==> src/rtl/fetch_seq_if.sv <==
// Fetch-sequencer bus: bundles the instruction-memory handshake, the hazard
// and redirect requests coming from ID/EX, and the control lines sent to the
// fetch datapath and the IF/ID and ID/EX pipeline latches.
//   master : the sequencer (drives imem_req, pc_stall, pc_src, jump_sel,
//            redirect_target, ifid_flush, idex_flush, fetch_valid)
//   slave  : the surrounding pipeline / memory (drives imem_ready,
//            hazard_stall, branch_taken, jump, jump_target, branch_target)
interface fetch_seq_if #(
  parameter int AW = 32
);
  logic          imem_req;
  logic          imem_ready;
  logic          hazard_stall;
  logic          branch_taken;
  logic          jump;
  logic [AW-1:0] jump_target;
  logic [AW-1:0] branch_target;
  logic          pc_stall;
  logic          pc_src;
  logic          jump_sel;
  logic [AW-1:0] redirect_target;
  logic          ifid_flush;
  logic          idex_flush;
  logic          fetch_valid;

  modport master (
    input  imem_ready, hazard_stall, branch_taken, jump,
    input  jump_target, branch_target,
    output imem_req, pc_stall, pc_src, jump_sel, redirect_target,
    output ifid_flush, idex_flush, fetch_valid
  );

  modport slave (
    output imem_ready, hazard_stall, branch_taken, jump,
    output jump_target, branch_target,
    input  imem_req, pc_stall, pc_src, jump_sel, redirect_target,
    input  ifid_flush, idex_flush, fetch_valid
  );
endinterface

==> src/rtl/fetch_sequencer.sv <==
// fetch_sequencer: instruction-fetch control. Arbitrates EX branch redirects
// (oldest), ID jumps and load-use stalls, and holds a redirect that arrives
// while an instruction-memory fetch is still outstanding until it completes.
// Ports:
//   clk          rising-edge clock
//   reset        synchronous, active-low
//   bus          fetch_seq_if.master (handshake, redirect inputs, fetch controls)
//   stall_cnt    cycles spent with pc_stall=1     (FETCH_SEQ_PERF_EN only)
//   redirect_cnt redirects applied to fetch       (FETCH_SEQ_PERF_EN only)
// Optional feature macro: FETCH_SEQ_PERF_EN adds the saturating perf counters.
module fetch_sequencer #(
  parameter int AW = 32,
  parameter int CW = 16
) (
  input  logic           clk,
  input  logic           reset,
  fetch_seq_if.master    bus
`ifdef FETCH_SEQ_PERF_EN
  ,
  output logic [CW-1:0]  stall_cnt,
  output logic [CW-1:0]  redirect_cnt
`endif
);

  typedef enum logic [1:0] {BOOT = 2'd0, RUN = 2'd1, PEND = 2'd2} state_e;

  state_e        state_q, state_d;
  logic [AW-1:0] pend_target_q, pend_target_d;
  logic          pend_valid_q, pend_valid_d;

  // imem_req depends on state only, so there is no path from imem_ready.
  always_comb begin
    state_d             = state_q;
    pend_target_d       = pend_target_q;
    pend_valid_d        = pend_valid_q;
    bus.imem_req        = 1'b0;
    bus.pc_stall        = 1'b0;
    bus.pc_src          = 1'b0;
    bus.jump_sel        = 1'b0;
    bus.redirect_target = '0;
    bus.ifid_flush      = 1'b0;
    bus.idex_flush      = 1'b0;
    bus.fetch_valid     = 1'b0;

    unique case (state_q)
      BOOT: begin
        state_d = RUN;
      end

      RUN: begin
        bus.imem_req = 1'b1;
        if (bus.branch_taken) begin
          // A same-cycle jump is younger than the branch and is dropped.
          if (bus.imem_ready) begin
            bus.pc_src          = 1'b1;
            bus.redirect_target = bus.branch_target;
            bus.ifid_flush      = 1'b1;
            bus.idex_flush      = 1'b1;
          end else begin
            pend_target_d  = bus.branch_target;
            pend_valid_d   = 1'b1;
            state_d        = PEND;
            bus.pc_stall   = 1'b1;
            bus.idex_flush = 1'b1;
          end
        end else if (bus.jump) begin
          if (bus.imem_ready) begin
            bus.jump_sel        = 1'b1;
            bus.redirect_target = bus.jump_target;
            bus.ifid_flush      = 1'b1;
          end else begin
            pend_target_d = bus.jump_target;
            pend_valid_d  = 1'b1;
            state_d       = PEND;
            bus.pc_stall  = 1'b1;
          end
        end else if (bus.hazard_stall) begin
          bus.pc_stall = 1'b1;
        end else begin
          bus.pc_stall    = ~bus.imem_ready;
          bus.fetch_valid = bus.imem_ready;
        end
      end

      PEND: begin
        bus.imem_req = 1'b1;
        bus.pc_stall = 1'b1;
        if (!pend_valid_q) begin
          // Nothing held: fall back to normal sequencing.
          state_d = RUN;
        end else if (bus.imem_ready && bus.branch_taken) begin
          // Live branch is older than anything held; use the adder path.
          bus.pc_stall        = 1'b0;
          bus.pc_src          = 1'b1;
          bus.redirect_target = bus.branch_target;
          bus.ifid_flush      = 1'b1;
          bus.idex_flush      = 1'b1;
          pend_valid_d        = 1'b0;
          state_d             = RUN;
        end else if (bus.imem_ready) begin
          bus.pc_stall        = 1'b0;
          bus.jump_sel        = 1'b1;
          bus.redirect_target = pend_target_q;
          bus.ifid_flush      = 1'b1;
          pend_valid_d        = 1'b0;
          state_d             = RUN;
        end else if (bus.branch_taken) begin
          // Branch overrides a held jump; jumps and stalls here are wrong-path.
          pend_target_d  = bus.branch_target;
          bus.idex_flush = 1'b1;
        end
      end

      default: begin
        state_d = BOOT;
      end
    endcase
  end

  always_ff @(posedge clk) begin
    if (!reset) begin
      state_q       <= BOOT;
      pend_valid_q  <= 1'b0;
      pend_target_q <= '0;
    end else begin
      state_q       <= state_d;
      pend_valid_q  <= pend_valid_d;
      pend_target_q <= pend_target_d;
    end
  end

`ifdef FETCH_SEQ_PERF_EN
  logic [CW-1:0] stall_cnt_q, stall_cnt_d;
  logic [CW-1:0] redirect_cnt_q, redirect_cnt_d;

  function automatic logic [CW-1:0] sat_inc(input logic [CW-1:0] v);
    return (&v) ? v : v + 1'b1;
  endfunction

  // pc_stall is always 0 in BOOT, so no state qualification is needed.
  always_comb begin
    stall_cnt_d    = stall_cnt_q;
    redirect_cnt_d = redirect_cnt_q;
    if (bus.pc_stall)                stall_cnt_d    = sat_inc(stall_cnt_q);
    if (bus.pc_src || bus.jump_sel)  redirect_cnt_d = sat_inc(redirect_cnt_q);
  end

  always_ff @(posedge clk) begin
    if (!reset) begin
      stall_cnt_q    <= '0;
      redirect_cnt_q <= '0;
    end else begin
      stall_cnt_q    <= stall_cnt_d;
      redirect_cnt_q <= redirect_cnt_d;
    end
  end

  assign stall_cnt    = stall_cnt_q;
  assign redirect_cnt = redirect_cnt_q;
`endif

endmodule

==> src/flat_wrapper.sv <==
// flat-port wrapper written by rule: the top's interface ports become plain ports
module fetch_sequencer_flat 
#(
  parameter int AW = 32,
  parameter int CW = 16
)
  (clk, reset, bus_imem_ready, bus_hazard_stall, bus_branch_taken, bus_jump, bus_jump_target, bus_branch_target, bus_imem_req, bus_pc_stall, bus_pc_src, bus_jump_sel, bus_redirect_target, bus_ifid_flush, bus_idex_flush, bus_fetch_valid);
  fetch_seq_if #(.AW(AW)) bus_i ();
  input  logic clk;
  input  logic reset;
  input wire logic [$bits(bus_i.imem_ready)-1:0] bus_imem_ready;
  input wire logic [$bits(bus_i.hazard_stall)-1:0] bus_hazard_stall;
  input wire logic [$bits(bus_i.branch_taken)-1:0] bus_branch_taken;
  input wire logic [$bits(bus_i.jump)-1:0] bus_jump;
  input wire logic [$bits(bus_i.jump_target)-1:0] bus_jump_target;
  input wire logic [$bits(bus_i.branch_target)-1:0] bus_branch_target;
  output wire logic [$bits(bus_i.imem_req)-1:0] bus_imem_req;
  output wire logic [$bits(bus_i.pc_stall)-1:0] bus_pc_stall;
  output wire logic [$bits(bus_i.pc_src)-1:0] bus_pc_src;
  output wire logic [$bits(bus_i.jump_sel)-1:0] bus_jump_sel;
  output wire logic [$bits(bus_i.redirect_target)-1:0] bus_redirect_target;
  output wire logic [$bits(bus_i.ifid_flush)-1:0] bus_ifid_flush;
  output wire logic [$bits(bus_i.idex_flush)-1:0] bus_idex_flush;
  output wire logic [$bits(bus_i.fetch_valid)-1:0] bus_fetch_valid;
  assign bus_i.imem_ready = bus_imem_ready;
  assign bus_i.hazard_stall = bus_hazard_stall;
  assign bus_i.branch_taken = bus_branch_taken;
  assign bus_i.jump = bus_jump;
  assign bus_i.jump_target = bus_jump_target;
  assign bus_i.branch_target = bus_branch_target;
  assign bus_imem_req = bus_i.imem_req;
  assign bus_pc_stall = bus_i.pc_stall;
  assign bus_pc_src = bus_i.pc_src;
  assign bus_jump_sel = bus_i.jump_sel;
  assign bus_redirect_target = bus_i.redirect_target;
  assign bus_ifid_flush = bus_i.ifid_flush;
  assign bus_idex_flush = bus_i.idex_flush;
  assign bus_fetch_valid = bus_i.fetch_valid;
  fetch_sequencer #(.AW(AW), .CW(CW)) u_core (.clk(clk), .reset(reset), .bus(bus_i));
endmodule
==> config.mk <==
export PLATFORM = ihp-sg13g2
export DESIGN_NAME = fetch_sequencer_flat
export DESIGN_NICKNAME = d
export VERILOG_FILES = /design/src/rtl/fetch_seq_if.sv /design/src/rtl/fetch_sequencer.sv /design/src/flat_wrapper.sv
export SDC_FILE = /design/constraint.sdc
export NUM_CORES = 1
export LEC_CHECK = 0
export BUFFER_PORTS_ARGS = -buffer_cell sg13g2_buf_2
export CAP_MARGIN = 20
export CORE_UTILIZATION = 31
export CTS_CLUSTER_DIAMETER = 30
export DETAILED_ROUTE_END_ITERATION = 10
export SKIP_LAST_GASP = 1
export SYNTH_ARGS = -nofsm -noshare
export SYNTH_HDL_FRONTEND = slang
export SYNTH_SLANG_ARGS = --single-unit
export TNS_END_PERCENT = 30
==> constraint.sdc <==
create_clock -name clk -period 1 [get_ports clk]
set_clock_uncertainty 0.1 [all_clocks]
set_input_delay 0.1 -clock clk [delete_from_list [all_inputs] [get_ports clk]]
set_output_delay 0.1 -clock clk [all_outputs]
set_load 0.02 [all_outputs]
After elaboration in Yosys (flattened, before gate mapping)
Index checks and enable logic that the tools add are counted.
Widths: inputs -> output; s select.

operators by class
  divide/modulo/power cells = 0
  equal/unequal tests = 10
  $mul = 0
  reduce and logical (&&, ||, !) cells = 7
  add/sub/neg operators = 0
  shifts and indexed selects = 0
  multiplexer cells = 60
  bitwise logic cells = 1
  order comparisons = 0

operator list
  cell                count
  $mux 32             15
  $pmux 32 s2         2
  $mux 1              30
  $mux 2              6
  $pmux 1 s2          6
  $ne 3x3->1 const B  3
  $reduce_and 8->1    1
  $ne 2x2->1 const B  3
  $pmux 2 s3          1
  $ne 4x4->1 const B  1
  $reduce_and 2->1    2
  $eq 2x1->1 const B  1
  $eq 2x2->1 const B  1
  $logic_not 2->1     1
  $ne 2x1->1 const B  1
  $reduce_bool 2->1   1
  $reduce_or 2->1     1
  $logic_and 1x1->1   1
  $not 1->1           1

storage, ports and cells
  ROM bits = 0
  bits in latches = 0
  RAM bits = 0
  memories kept = 0
  bits in registers = 35
  logic and storage cells = 81

Depth between registers and ports, before layout
Gate-level depths: netlist (run 1).

  depth after elaboration = 5
  mapped depth = 7
  depth with buffers taken out = 4

Worst setup path after synthesis (run 1)
OpenSTA, ideal clock, no wires.

  path kind = flip-flop to output port
  start point = register u_core.state_q[1]
  end point = output port bus_redirect_target[10]
  arrival = 1.068 ns
  path slack = -0.268 ns
  required time = 0.800 ns
  path buffers = 1
  cell stages (with the launch flop) = 6
  cells stage by stage = dfrbpq_1 nand3b_1 a21oi_1 nand2_1 buf_4 o21ai_1

between the ends
  longest elaborated chain between the ends = 2
  elaborated cells on any way between the ends = 3
  those cells by class = 2 x eq/ne; 1 x mux

ends and longest elaborated chain
  element                                   RTL line                text
  from (decl)                               fetch_sequencer.sv:27   state_e state_q, state_d;
  from (signal assigned)                    fetch_sequencer.sv:126  state_q <= state_d;
  $eq 2x2->1 or $eq 2x1->1 (tied branches)  fetch_sequencer.sv:45   unique case (state_q)
  $pmux 32 s2 *                             fetch_sequencer.sv:45
  to (decl)                                 flat_wrapper.sv:21      output wire logic [$bits(bus_i.redirect_target)-1:0] bus_redirect_target;

Mark *: on every way between the ends. The rest lies on a longest branch, timed or not.

Worst setup path in the final report (run 1)
  start point = register u_core.state_q[0]
  end point = output port bus_redirect_target[17]

Same word-level chain as after synthesis.

==> qor.yml, run 1 <==
status:
  status: "complete, but fails checks"
  failed_checks: "setup timing"
layout:
  postLayoutCoreUtil_pct: 45.3
  design.final.nets: 692
  antenna-diode-count: 0
  final_cells: 627
  flow.area_growth_from_synthesis_pct: 42.3
  final_cell_area_excluding_filler_cells_um2: 7600
  final_layout_size_suffix_gt1_share_pct: 27.1
  most-common-layout-cells: "buf_2, inv_1, o21ai_1, buf_1, and3_1"
  mostFrequentLayoutCell: "buf_2"
timing:
  final-hold-violation-count: 0
  slew_headroom_pct: 93.7
  min_period_over_period_pct: 142
  slew_violations: 0
  fanout_violations: 0
  setup_ws_ns: -0.421
  final.min_clock_period_ns: 1.42
  setup_violations: 71
  rsz_0062_raised_after_global_routing: "yes"
  worstMarginPinSlew_ns: 0.158
  timing.fmax_mhz: 704
grt:
  grtUsagemetal2_pct: 19.0
  grtUsageTotal_pct: 7.19
  global_route.usage.metal4_pct: 0.196
  grt_first_pass_wirelength_mm: 23.1
  antenna_violations_before_repair: 0
  grt_start_max_net_pins: 9
  top_usage_layer: "Metal2"
  grt_pass1_vias: 3640
  gr-usage-metal3_pct: 10.6
  grt.overflow.total: 0
worst_setup_path:
  critical_path.startpoint_type: "flop"
  crit_path_max_fanout: 8
  critPathArrivalTime_ns: 1.22
  timing.reg2reg.worst_path_depth: 9
  timing.rr.end: "u_core.pend_target_q[19]"
  worst_ep_required_time_ns: 0.80
  end_kind: "primary output"
  setup.reg_to_reg.worst_slack_ns: -0.37
  crit_type: "reg2out"
  worst_r2r_startpoint: "u_core.state_q[0]"
drt:
  detail-route-antenna-nets: 0
  finalWirelength_mm: 14.7
  wl_metal4_um: 721
  routedWlPerCell_um: 23.4
  detail_route.first_pass.iterations: 4
  dr_iter_0_viols: 243
  routed_via_density: 5.56
  drc_errors: 0
  wirelength_metal2_mm: 7.80
  routed_wl_metal3_mm: 6.14
  num_vias: 3485
cts:
  clkLatencyLatePin_ns: 0.22
  tritoncts: "built"
  clock_tree.htree_level_count: 3
  number_of_sinks_driven_by_the_clock_tree: 35
  cts_buffer_depth: 2
  clk_pin_slew_ns: 0.05
  clock_tree.root_cell: "buf_4"
  cts_buffers: 9
floorplan:
  die_w_um: 166
  initial_utilization_pct: 31.8
  core_area_um2: 16800
  die_y_um: 166
  fp-row-count: 34
  floorplan.tapcells: 0
  total_i_o_pin_count: 109
  dieArea_um2: 27600
pwr:
  power.leakage_nw: 617
  powerDensity_nw_per_um2: 469
  ir_drop_mv: 4.99
place:
  place.port_buffers: 108
  hpwl_detailed_mm: 12.1
  placed_area_um2: 7290
  place.gp.congestion: 0.565
  dp_cells: 602
worst_hold_path:
  holdCritPathClass: "in2reg"
  whs_endpoint: "u_core.pend_target_q[27]"
  holdCritStartpoint: "bus_branch_target[27]"
  timing.hold.worst_path_depth: 5
synth:
  yosys_warnings: 1
  yosysUniqueCellTypes: 24
  synthesis.area_per_instance_um2: 13.2
  yosys_register_bits: 35
  synth-seq-area-share_pct: 32.1
  synth.cell_area_um2: 5340
  syn_inst: 403
run:
  timing.max_cap.violations: 0
-- flip-flops by register name, summed over array words and instances, names as in the netlist --
register              count
u_core.pend_valid_q       1
u_core.pend_target_q     32
u_core.state_q            2
-- metrics by stage --
stage | setup TNS [ns] | setup WS, ns | hold slack (ns) | power [mW]
floorplan | -5.54 | -0.114 | 0.164 | 2.49
global placement | -9.08 | -0.176 | 0.235 | 2.81
detailed placement | -11.84 | -0.286 | 0.239 | 2.83
CTS | -22.39 | -0.443 | 0.137 | 3.58
global route | -28.71 | -0.526 | 0.145 | 3.74
finish | -21.87 | -0.421 | 0.152 | 3.56
-- worst max-delay path by stage --
stage	startpoint	slack, ns	end
after CTS	u_core.state_q[0]	-0.44	bus_redirect_target[17]
after floorplan	u_core.state_q[0]	-0.11	bus_redirect_target[12]
after global routing	u_core.state_q[0]	-0.53	bus_redirect_target[17]
after detailed placement	u_core.state_q[0]	-0.29	u_core.pend_target_q[19]
final	u_core.state_q[0]	-0.42	bus_redirect_target[17]
after global placement	u_core.state_q[0]	-0.18	bus_redirect_target[11]
-- cell families (layout without fill, tap and decap cells) --
kind of cell,count (synthesis),count (layout),share of synthesized area [%]
simple gates,114,114,27.1
flops,35,35,32.1
compound gates,139,139,25.0
buf+inv,114,304,15.6
other cells,1,35,0.136
-- worst max-delay path, cell delays in order (launching register included) --
cell and delay [ns]:
dfrbpq_2 0.20, nand3b_1 0.12, buf_1 0.09, nor2b_2 0.11, buf_8 0.13, buf_16 0.08
a22oi_1 0.07, o21ai_1 0.07, buf_2 0.13
-- Yosys cell counts, drive strengths merged --
cell type | number | area share (%)
nand3b | 1 | 0.24
tiehi | 1 | 0.14
nand2b | 2 | 0.34
nor2 | 1 | 0.14
dfrbpq | 35 | 32
and2 | 2 | 0.34
or2 | 2 | 0.34
buf | 45 | 8.5
or4 | 32 | 8.7
nor4 | 1 | 0.20
o21ai | 67 | 11
nand2 | 2 | 0.27
nor3 | 1 | 0.17
nor2b | 5 | 0.92
a22oi | 34 | 6.9
inv | 69 | 7.0
a21o | 2 | 0.48
and3 | 65 | 15
a21oi | 35 | 6.0
a221oi | 1 | 0.27
-- layout make-up --
type	instances	area (um2)
clock buffer	11	145
clock inverter	5	27.2
fill	1059	9180
inverter	69	376
multi-input combinational	253	2800
sequential	35	1720
tie	35	254
timing repair buffer	219	2280
-- power by group --
part	internal (mW)	total, mW	switching, mW
sequential	2.01	2.05	0.0389
clock	0.367	0.731	0.363
combinational	0.380	0.778	0.398
total	2.76	3.56	0.800
-- what timing repair did --
action | in CTS | in global routing
hold buffers | 1 | 0
pin swaps | 10 | 9
endpoints found under the setup margin | 71 | 73
setup buffers | 6 | 2
hold endpoints to repair | 1 | 0
gates resized for setup | 2 | 5
-- routing by layer --
metal / share of wire [%] / up-vias
Metal1: - / 1855
Metal2: 53 / 1513
Metal3: 42 / 117
Metal4: 4.9 / 0
Metal5: 0 / -
No activity file was read; power rests on OpenSTA's default activity.
==> run 2, diff against run 1 <==
SKIP_LAST_GASP = unset   (was 1)
==> run 2 against run 1 <==
Net effect: the flow still finishes with violations (setup timing); via count is the same; count of clock-buffer cells in the layout is the same; non-clock buffer count is the same; final area grew 1.1%.
==> qor.yml, run 2 (synthesis gave the netlist of run 1 again) <==
timing:
  rsz_0062_raised_after_global_routing: "yes"
  worstMarginPinSlew_ns: 0.159
  timing.fmax_mhz: 697
  fanout_violations: 0
  setup_violations: 71
  setup_total_negative_slack_ns: -20.73
  slew_headroom_pct: 93.7
  final.min_clock_period_ns: 1.43
  final-hold-violation-count: 0
  slew_violations: 0
  setup_ws_ns: -0.435
  min_period_over_period_pct: 143
place:
  hpwl_detailed_mm: 12.1
  place.port_buffers: 108
  place_ws_ns: -0.286
  dp_cells: 602
  place.gp.congestion: 0.565
grt:
  grtUsageTotal_pct: 7.28
  grt.overflow.total: 0
  global_route.usage.metal4_pct: 0.213
  grt_start_max_net_pins: 9
  grt_pass1_vias: 3649
  grtUsagemetal2_pct: 19.3
  antenna_violations_before_repair: 0
  grt_first_pass_wirelength_mm: 23.4
  top_usage_layer: "Metal2"
  gr-usage-metal3_pct: 10.6
drt:
  detail-route-antenna-nets: 0
  detail_route.first_pass.iterations: 4
  wl_metal4_um: 757
  wirelength_metal2_mm: 7.90
  num_vias: 3485
  finalWirelength_mm: 14.8
  routedWlPerCell_um: 23.6
  routed_wl_metal3_mm: 6.14
  drc_errors: 0
  routed_via_density: 5.56
  dr_iter_0_viols: 205
cts:
  clock_tree.root_cell: "buf_4"
  cts_buffers: 9
  number_of_sinks_driven_by_the_clock_tree: 35
  clk_pin_slew_ns: 0.05
  cts_buffer_depth: 2
  clock_tree.htree_level_count: 3
  tritoncts: "built"
  clkLatencyLatePin_ns: 0.22
worst_setup_path:
  cp_slowest_cell: "dfrbpq_2"
  setup.reg_to_reg.worst_slack_ns: -0.26
  worst_r2r_startpoint: "u_core.state_q[1]"
  end_kind: "primary output"
  crit_type: "reg2out"
  critPathArrivalTime_ns: 1.23
  critical_path.startpoint_type: "flop"
  delay_contributed_by_the_slowest_stage_of_the_critical_path_ns: 0.20
  crit_path_max_fanout: 8
  timing.reg2reg.worst_path_depth: 8
  crit_chain: "nand3b_1, buf_1, nor2b_2, buf_8, buf_16, a22oi_1, o21ai_1, buf_2"
  timing.rr.end: "u_core.pend_target_q[16]"
  worst_ep_required_time_ns: 0.80
pwr:
  switching_share_pct: 22.5
  powerDensity_nw_per_um2: 465
  combinationalPowerShare_pct: 22.1
  power.leakage_nw: 614
  ir_drop_mv: 5.00
  clock_power_share_pct: 20.5
  p_seq_share_pct: 57.4
  total_power_mw: 3.57
  p_switching_mw: 0.804
  cell_internal_pwr_mw: 2.77
layout:
  largest-register: "u_core.pend_target_q"
  mostFrequentLayoutCell: "buf_2"
  largest_register_ff_count: 32
  design.final.nets: 692
  antenna-diode-count: 0
  flow.area_growth_from_synthesis_pct: 44.0
  most-common-layout-cells: "buf_2, inv_1, o21ai_1"
  final_cells: 627
  reg.largest.list: "u_core.pend_target_q (32), u_core.state_q (2), u_core.pend_valid_q (1)"
  postLayoutCoreUtil_pct: 45.8
  final_layout_size_suffix_gt1_share_pct: 29.0
floorplan:
  die_y_um: 166
  fp-row-count: 34
  floorplan.tapcells: 0
  die_w_um: 166
  dieArea_um2: 27600
  initial_utilization_pct: 31.8
  core_area_um2: 16800
  total_i_o_pin_count: 109
worst_hold_path:
  timing.hold.worst_path_depth: 5
  holdCritStartpoint: "bus_branch_target[27]"
  holdCritPathClass: "in2reg"
  whs_endpoint: "u_core.pend_target_q[27]"
status:
  status: "complete, but fails checks"
  failed_checks: "setup timing"
run:
  timing.max_cap.violations: 0
[run 2: changes by cell type in the layout (fill, tap and decap cells not counted), moves of 2 or more]
| cell | previous run | this run |
|---|---|---|
| buf_8 | 16 | 18 |
| buf_4 | 20 | 24 |
| buf_2 | 123 | 126 |
| buf_1 | 67 | 58 |
[run 2: cell type report]
| type | count | area, um2 |
|---|---|---|
| sequential | 35 | 1720 |
| clock inverter | 5 | 27.2 |
| timing repair buffer | 219 | 2340 |
| clock buffer | 11 | 145 |
| multi-input combinational | 253 | 2820 |
| inverter | 69 | 376 |
| fill | 1052 | 9100 |
| tie | 35 | 254 |
[run 2: worst max-delay path: cells and delay by family, from the launching register on]
kind | cells | cell delay, ns
buffers and inverters | 4 | 0.44
DFF | 1 | 0.20
and+or+nand+nor | 2 | 0.23
AOI/OAI and AO/OA | 2 | 0.14
[run 2: power groups by stage]
| stage | Clock (mW) | Combinational (mW) | Sequential [mW] |
|---|---|---|---|
| floorplan | 0 | 0.432 | 2.06 |
| global placement | 0 | 0.734 | 2.07 |
| detailed placement | 0 | 0.758 | 2.08 |
| CTS | 0.758 | 0.780 | 2.05 |
| global route | 0.823 | 0.872 | 2.06 |
| finish | 0.731 | 0.791 | 2.05 |
[run 2: timing repair]
action                     CTS  global route
setup endpoints to repair   71            73
gates resized for setup     17            10
pin swaps                   17             6
setup buffers                6             2
hold buffers                 1             0
hold endpoints to repair     1             0
[run 2: through the flow]
| step | hold WS (ns) | area (um2) |
|---|---|---|
| finish | 0.153 | 7680 |
| global route | 0.145 | 7680 |
| CTS | 0.137 | 7620 |
| detailed placement | 0.239 | 7290 |
| global placement | 0.235 | 7280 |
| floorplan | 0.164 | 5610 |
[run 2: metal layers]
| layer | vias to the layer above | share of wire [%] |
|---|---|---|
| Metal1 | 1857 | - |
| Metal2 | 1526 | 53 |
| Metal3 | 102 | 41 |
| Metal4 | 0 | 5.1 |
| Metal5 | - | 0 |
[run 2: worst max path at each step]
| stage | start | endpoint | cells after the start |
|---|---|---|---|
| after floorplan | u_core.state_q[0] | bus_redirect_target[12] | 5 |
| after global placement | u_core.state_q[0] | bus_redirect_target[11] | 7 |
| after detailed placement | u_core.state_q[0] | u_core.pend_target_q[19] | 8 |
| after CTS | u_core.state_q[0] | bus_redirect_target[17] | 8 |
| after global routing | u_core.state_q[0] | bus_redirect_target[17] | 8 |
| final | u_core.state_q[0] | bus_redirect_target[17] | 8 |
==> run 3, diff against run 2 <==
clock period = 1.31 ns   (was 1 ns; I/O delays follow)
==> run 3 against run 2 <==
Net effect: the run still ends with setup timing unresolved; first-iteration DRC count up 17%; setup slack better by 0.29 ns; total power down 25%; critical path depth down 1; final area down 3.5%; routed wire length down 2.5%; sequential cell count unchanged.
==> qor.yml, run 3 (synthesis gave the netlist of run 1 again) <==
layout:
  register_area_um2: 1720
  largest_register_ff_count: 32
  most-common-layout-cells: "buf_2, inv_1, o21ai_1"
  multi_input_gate_area_um2: 2810
  layout.filler_cells: 1085
  mostFrequentLayoutCell: "buf_2"
  largest-register: "u_core.pend_target_q"
  reg.largest.list: "u_core.pend_target_q (32), u_core.state_q (2), u_core.pend_valid_q (1)"
  design.final.nets: 669
  final_layout_size_suffix_gt1_share_pct: 27.9
  final_cell_area_excluding_filler_cells_um2: 7410
  antenna-diode-count: 0
  final_cells: 602
  flow.area_growth_from_synthesis_pct: 38.9
worst_setup_path:
  timing.reg2reg.worst_path_depth: 8
  timing.rr.end: "u_core.pend_target_q[31]"
  critPathArrivalTime_ns: 1.22
  crit_type: "reg2out"
  worstPathBufferInverterCount: 3
  crit_chain: "nand2b_1, a21oi_2, nand2_2, buf_8, buf_4, o21ai_1, buf_2"
  delay_contributed_by_the_slowest_stage_of_the_critical_path_ns: 0.22
  crit_path_to: "bus_redirect_target[9]"
  cp_slowest_cell: "dfrbpq_2"
  critical_path.top_delay_family: "buffers and inverters"
  worst_r2r_startpoint: "u_core.state_q[1]"
  crit_path_max_fanout: 8
  end_kind: "primary output"
  critPathLaunch: "u_core.state_q[1]"
  setup.reg_to_reg.worst_slack_ns: -0.02
  cp.depth: 7
  critical_path.startpoint_type: "flop"
  worst_ep_required_time_ns: 1.08
pwr:
  ir_drop_mv: 3.74
  power.leakage_nw: 623
  total_power_mw: 2.67
  powerDensity_nw_per_um2: 360
floorplan:
  initial_utilization_pct: 31.8
  total_i_o_pin_count: 109
  die_w_um: 166
  die_y_um: 166
  dieArea_um2: 27600
  core_area_um2: 16800
  fp-row-count: 34
  floorplan.tapcells: 0
cts:
  clkLatencyLatePin_ns: 0.22
  clock_tree.htree_level_count: 3
  number_of_sinks_driven_by_the_clock_tree: 35
  cts_buffer_depth: 2
  clock_tree.root_cell: "buf_4"
  tritoncts: "built"
  cts_buffers: 9
  clk_pin_slew_ns: 0.04
grt:
  grtUsageTotal_pct: 6.94
  grt_first_pass_wirelength_mm: 22.4
  grt_start_max_net_pins: 9
  grt_pass1_vias: 3534
  grt.overflow.total: 0
  antenna_violations_before_repair: 0
status:
  failed_checks: "setup timing"
  status: "complete, but fails checks"
worst_hold_path:
  holdCritPathClass: "in2reg"
place:
  place.port_buffers: 108
  place.gp.congestion: 0.585
  hpwl_detailed_mm: 11.5
  placed_area_um2: 6830
  dp_cells: 575
timing:
  slew_violations: 0
  timing.fmax_mhz: 688
  setup_total_negative_slack_ns: -4.01
  worstMarginPinSlew_ns: 0.202
  rsz_0062_raised_after_global_routing: "yes"
  final.min_clock_period_ns: 1.45
  min_period_over_period_pct: 111
  final.hold.worst_slack_ns: 0.0457
  setup_violations: 38
  fanout_violations: 0
  final-hold-violation-count: 0
  setup_ws_ns: -0.144
  slew_headroom_pct: 92.0
drt:
  drc_errors: 0
  finalWirelength_mm: 14.4
  routed_via_density: 5.73
  num_vias: 3451
  routedWlPerCell_um: 24.0
  detail-route-antenna-nets: 0
  dr_iter_0_viols: 239
  detail_route.first_pass.iterations: 4
run:
  timing.max_cap.violations: 0
-- run 3: how the worst min path moves through the flow --
stage                                         from                       end  cells past startpoint
final                                        reset  u_core.pend_target_q[12]                      2
after global routing                         reset  u_core.pend_target_q[12]                      2
after CTS                                    reset       u_core.pend_valid_q                      2
after detailed placement  u_core.pend_target_q[21]  u_core.pend_target_q[21]                      3
after global placement    u_core.pend_target_q[27]  u_core.pend_target_q[27]                      3
after floorplan                   bus_hazard_stall           bus_fetch_valid                      1
-- run 3: repair_timing --
| item | in CTS | in global routing |
|---|---|---|
| setup buffers | 11 | 2 |
| hold buffers | 0 | 0 |
| setup endpoints to repair | 48 | 67 |
| pin swaps | 17 | 20 |
| gates cloned | 0 | 0 |
| resized for setup | 26 | 20 |
-- run 3: cell type report --
cell class | instances | share of cell area [%]
Inverter | 69 | 5.07
Sequential cell | 35 | 23.2
Multi-Input combinational cell | 253 | 37.8
Clock inverter | 5 | 0.367
Tie cell | 35 | 3.43
Timing Repair Buffer | 196 | 28.3
Clock buffer | 9 | 1.76
-- run 3: through the flow --
step	util (%)	setup WS, ns
global route	44.2	-0.227
CTS	43.2	-0.115
finish	44.2	-0.144
detailed placement	40.7	-0.0220
floorplan	-	0.0112
global placement	40.6	0.0326
-- run 3: where the power goes --
group / internal [mW] / switching [mW]
clock: 0.263 / 0.260
combinational: 0.279 / 0.298
sequential: 1.54 / 0.0314
total: 2.08 / 0.590
-- run 3: metal layers --
| layer | up-vias | GRT usage (%) | share of wire [%] | wire length (um) |
|---|---|---|---|---|
| Metal5 | - | 0 | 0.055 | 8 |
| Metal1 | 1807 | - | - | - |
| Metal4 | 6 | 0.442 | 4.3 | 620 |
| Metal2 | 1519 | 17.6 | 54 | 7810 |
| Metal3 | 119 | 10.6 | 41 | 5990 |
-- run 3: worst reg2reg max path, stage delays in order (launching register included) --
cell,delay (ns)
dfrbpq_2,0.22
buf_2,0.09
nor2b_2,0.07
buf_2,0.10
a22oi_1,0.10
buf_4,0.12
buf_4,0.10
or4_1,0.22
and3_1,0.09
